## src/rtl/png_chunk_chk_pkg.sv

```systemverilog
// Shared constants for the PNG chunk CRC path: the CRC-32 parameters, the
// checker FSM state type and the common chunk type codes.
package png_pkg;

  localparam logic [31:0] CRC32_POLY = 32'hEDB8_8320;
  localparam logic [31:0] CRC_INIT   = 32'hFFFF_FFFF;
  localparam logic [31:0] CRC_XOROUT = 32'hFFFF_FFFF;

  localparam logic [31:0] CHUNK_IHDR = 32'h4948_4452;
  localparam logic [31:0] CHUNK_IDAT = 32'h4944_4154;
  localparam logic [31:0] CHUNK_IEND = 32'h4945_4E44;

  typedef enum logic [2:0] {
    ST_IDLE,
    ST_LEN,
    ST_TYPE,
    ST_DATA,
    ST_CRC,
    ST_DONE
  } state_e;

endpackage

```

## src/rtl/png_chunk_chk_crc32_upd.sv

```systemverilog
// Combinational CRC-32 (reflected) update over the nbyt leading bytes of a
// big-endian word; dat[31:24] is folded first, each byte LSB-first.
//   crc_in  : running CRC register
//   dat     : input word
//   nbyt    : number of leading bytes to fold (0..4)
//   crc_out : updated CRC register
module crc32_upd
  import png_pkg::*;
(
  input  logic [31:0] crc_in,
  input  logic [31:0] dat,
  input  logic [2:0]  nbyt,
  output logic [31:0] crc_out
);

  logic [31:0] acc;

  always_comb begin
    acc = crc_in;
    for (int unsigned b = 0; b < 4; b++) begin
      if (b < 32'(nbyt)) begin
        acc = acc ^ {24'h0, dat[31-8*b -: 8]};
        for (int unsigned k = 0; k < 8; k++) begin
          acc = acc[0] ? ((acc >> 1) ^ CRC32_POLY) : (acc >> 1);
        end
      end
    end
    crc_out = acc;
  end

endmodule

```

## config.mk

```make
export PLATFORM = asap7
export DESIGN_NAME = crc32_upd
export DESIGN_NICKNAME = d
export VERILOG_FILES = /design/src/rtl/png_chunk_chk_pkg.sv /design/src/rtl/png_chunk_chk_crc32_upd.sv
export SDC_FILE = /design/constraint.sdc
export NUM_CORES = 1
export LEC_CHECK = 0
export ABC_AREA = 1
export BUFFER_PORTS_ARGS = -buffer_cell BUFx2_ASAP7_75t_R
export CAP_MARGIN = 20
export CORE_MARGIN = 1
export CORE_UTILIZATION = 45
export CORNER = BC
export DETAILED_ROUTE_END_ITERATION = 7
export PLACE_DENSITY_LB_ADDON = 0.12
export SLEW_MARGIN = 20
export SYNTH_ARGS = -nofsm -noshare
export SYNTH_HDL_FRONTEND = slang
export SYNTH_SLANG_ARGS = --single-unit
export TNS_END_PERCENT = 5
```

## constraint.sdc

```tcl
# times in ps, capacitances in fF
create_clock -name vclk -period 541
set_clock_uncertainty 20 [all_clocks]
set_input_delay 54.1 -clock vclk [all_inputs]
set_output_delay 54.1 -clock vclk [all_outputs]
set_load 2 [all_outputs]
```

==> run metrics <==
startpoint types input pin; netlist area before placement between 100 and 150 µm²; vias after detailed routing around 11,000; crit path time final about 590 ps; area of the die between 300 and 400 µm²; FF+latch area 0 µm²; worst slack on hold paths 170 ps; Crit path required time ~470 ps; area of the core between 200 and 300 µm²; type of element capturing the critical path primary output; number of placement rows between 60 and 70; part of the cycle the worst path needs 108%; number of clock-tree buffers in the layout 0; Area growth, synth to finish 31.2%; Max IR drop VDD 17,100 µV; Max Clock Freq 1710 MHz; number of design-rule violations left by the first detailed-router iteration 151; fraction of final layout cells with drive strength greater than 1 49.7%; Buffers on Ports 99; Pleak about 0.12 µW; Filler Cells Inserted 1,704; GP Congestion around 0.60; nets in the synthesized netlist 1,200; final worst slack -45.0 ps; top-level port count between 90 and 100; Vert. Die Dim 18.6 µm; transition time of the tightest slew-check pin about 160 ps; total area of multi-input combinational cells between 100 and 150 µm²; slowest stage cell on the critical path XOR2x2; CP max FO 7; portion of the post-synthesis area used by sequential elements 0%; Cell Count Post-Placement approximately 1,600; classification of the worst-slack hold path input pin to primary output; Post-Route WL 3260 µm; number of slew-limit violations in the final report 0; final hold violation count 0; die width 18.6 µm; number of maximum-capacitance constraint violations 0; highest cell delay on the worst timing path 33 ps; largest net degree at the start of global routing 39; vias in the first global route approximately 10,000; end point of the critical path crc_out[18]; grt ovf 0; total power per unit cell area 21,200 nW/µm²; flip-flop and latch count 0; number of distinct standard cells referenced by the synthesized netlist 33; final non-filler cell total approximately 1,700; hpwl dp between 3000 and 4000 µm; number of optimization iterations in the first detailed-route pass 4; M4 WL 157 µm; Synth warnings 1; Detail Route M3 WL around 1900 µm; detail-routed net length per standard cell around 2.0 µm; type of the setup path with the least slack input pin to primary output; top library cells by usage in the layout, fill and taps aside BUFx3, XOR2x2, AOI21x1; post-DR vias/cell 6.54; CP Launch Point crc_in[0]; initial core utilization about 46%; WL M2 1200 µm; nets 1,597; number of routed nets with antenna violations 0; Layout Utilization 59.9%; setup repair after global routing missed its margin yes; fin area between 150 and 200 µm²; antenna fix cells 0; post-synthesis cell count 1,133; average cell area after synthesis ~0.11 µm²; combined global-route utilization of all metal layers around 11%; DRC violations left 0; setup violators final 31; post-place instance area ~160 µm²; first-pass GRT wire length 5130 µm; run status finished, violations left; commonest non-fill, non-tap cell in the layout BUFx3; worst slew margin relative to its limit between 40% and 50%; violations in the final reports negative setup slack; Worst EP arrival just over 500 ps; worst slack at placement -46.8 ps
==> report_power, final <==
part	switching (µW)	internal, µW	leakage (µW)	total (µW)
registers	0	0	0	0
clock network	0	0	0	0
logic	1580	1890	0.118	3470
total	1580	1890	0.118	3470
==> cell families (layout without fill, tap and decap cells) <==
kind of cell | Yosys count | in the layout | synth area share, %
xor gates and xnor gates | 214 | 214 | 27.6
and+or+nand+nor | 357 | 358 | 28.7
buffers and inverters | 147 | 541 | 6.53
AOI/OAI and AO/OA | 415 | 415 | 37.1
==> area by class of cell <==
cell class	instances	area share, %
Multi-Input combinational cell	987	71.7
Timing Repair Buffer	433	23.1
Inverter	108	3.00
Tap cell	122	2.18
==> worst max-delay path, delay by kind of cell <==
family / cells / cell delay, ps
and+or+nand+nor: 12 / 170
AOI/OAI and AO/OA: 10 / 146
xor gates and xnor gates: 2 / 65
buffers and inverters: 4 / 64
==> metal layers <==
| layer | track usage (%) | share of wire, % | vias to the layer above |
|---|---|---|---|
| M2 | 24.4 | 37 | 5871 |
| M7 | 0 | 0 | - |
| M6 | 0 | 0 | 0 |
| M5 | 0.742 | 1.1 | 0 |
| M4 | 0.940 | 4.8 | 31 |
| M3 | 28.3 | 57 | 343 |
| M1 | - | - | 4548 |
==> synth_stat cells, drive strengths merged <==
cell type	number	area, µm²
AO32	3	0.350
NAND2	132	12.9
OAI21	150	17.5
AND3	44	3.85
NOR2	105	9.83
AO21	76	6.65
AO22	3	0.394
AO221	1	0.146
OR4	1	0.102
OR2	2	0.175
OA22	1	0.146
OA21	19	1.94
XOR2	173	27.8
NAND3	25	4.01
XNOR2	41	6.58
NOR3	9	1.44
OAI22	4	0.583
BUF	39	3.27
AND2	39	3.47
AOI21	155	18.1
INV	108	4.87
AOI22	2	0.292
AO31	1	0.233
==> metrics by stage <==
step	power, µW	TNS [ps]
final	3470	-1104
after CTS	3460	-1036
after detailed placement	3450	-1181
after global routing	3600	-1547
after floorplan	2570	-96.5
after global placement	3430	-1079
==> worst min-delay path by stage <==
stage                        to     from  depth (start not counted)  slack (ps)
CTS                 crc_out[31]   dat[7]                          6         174
global route        crc_out[31]   dat[7]                          6         174
detailed placement  crc_out[31]   dat[7]                          6         174
finish              crc_out[31]   dat[7]                          6         170
floorplan           crc_out[28]  nbyt[2]                          3         115
global placement    crc_out[31]   dat[7]                          6         172
==> what timing repair did <==
item | in CTS | in global routing
pin swaps | 17 | 16
hold buffers | 0 | 0
gates cloned | 0 | 1
endpoints found under the setup margin | 31 | 32
setup buffers | 4 | 7
resized for setup | 9 | 4
No activity file was read; power rests on OpenSTA's default activity.
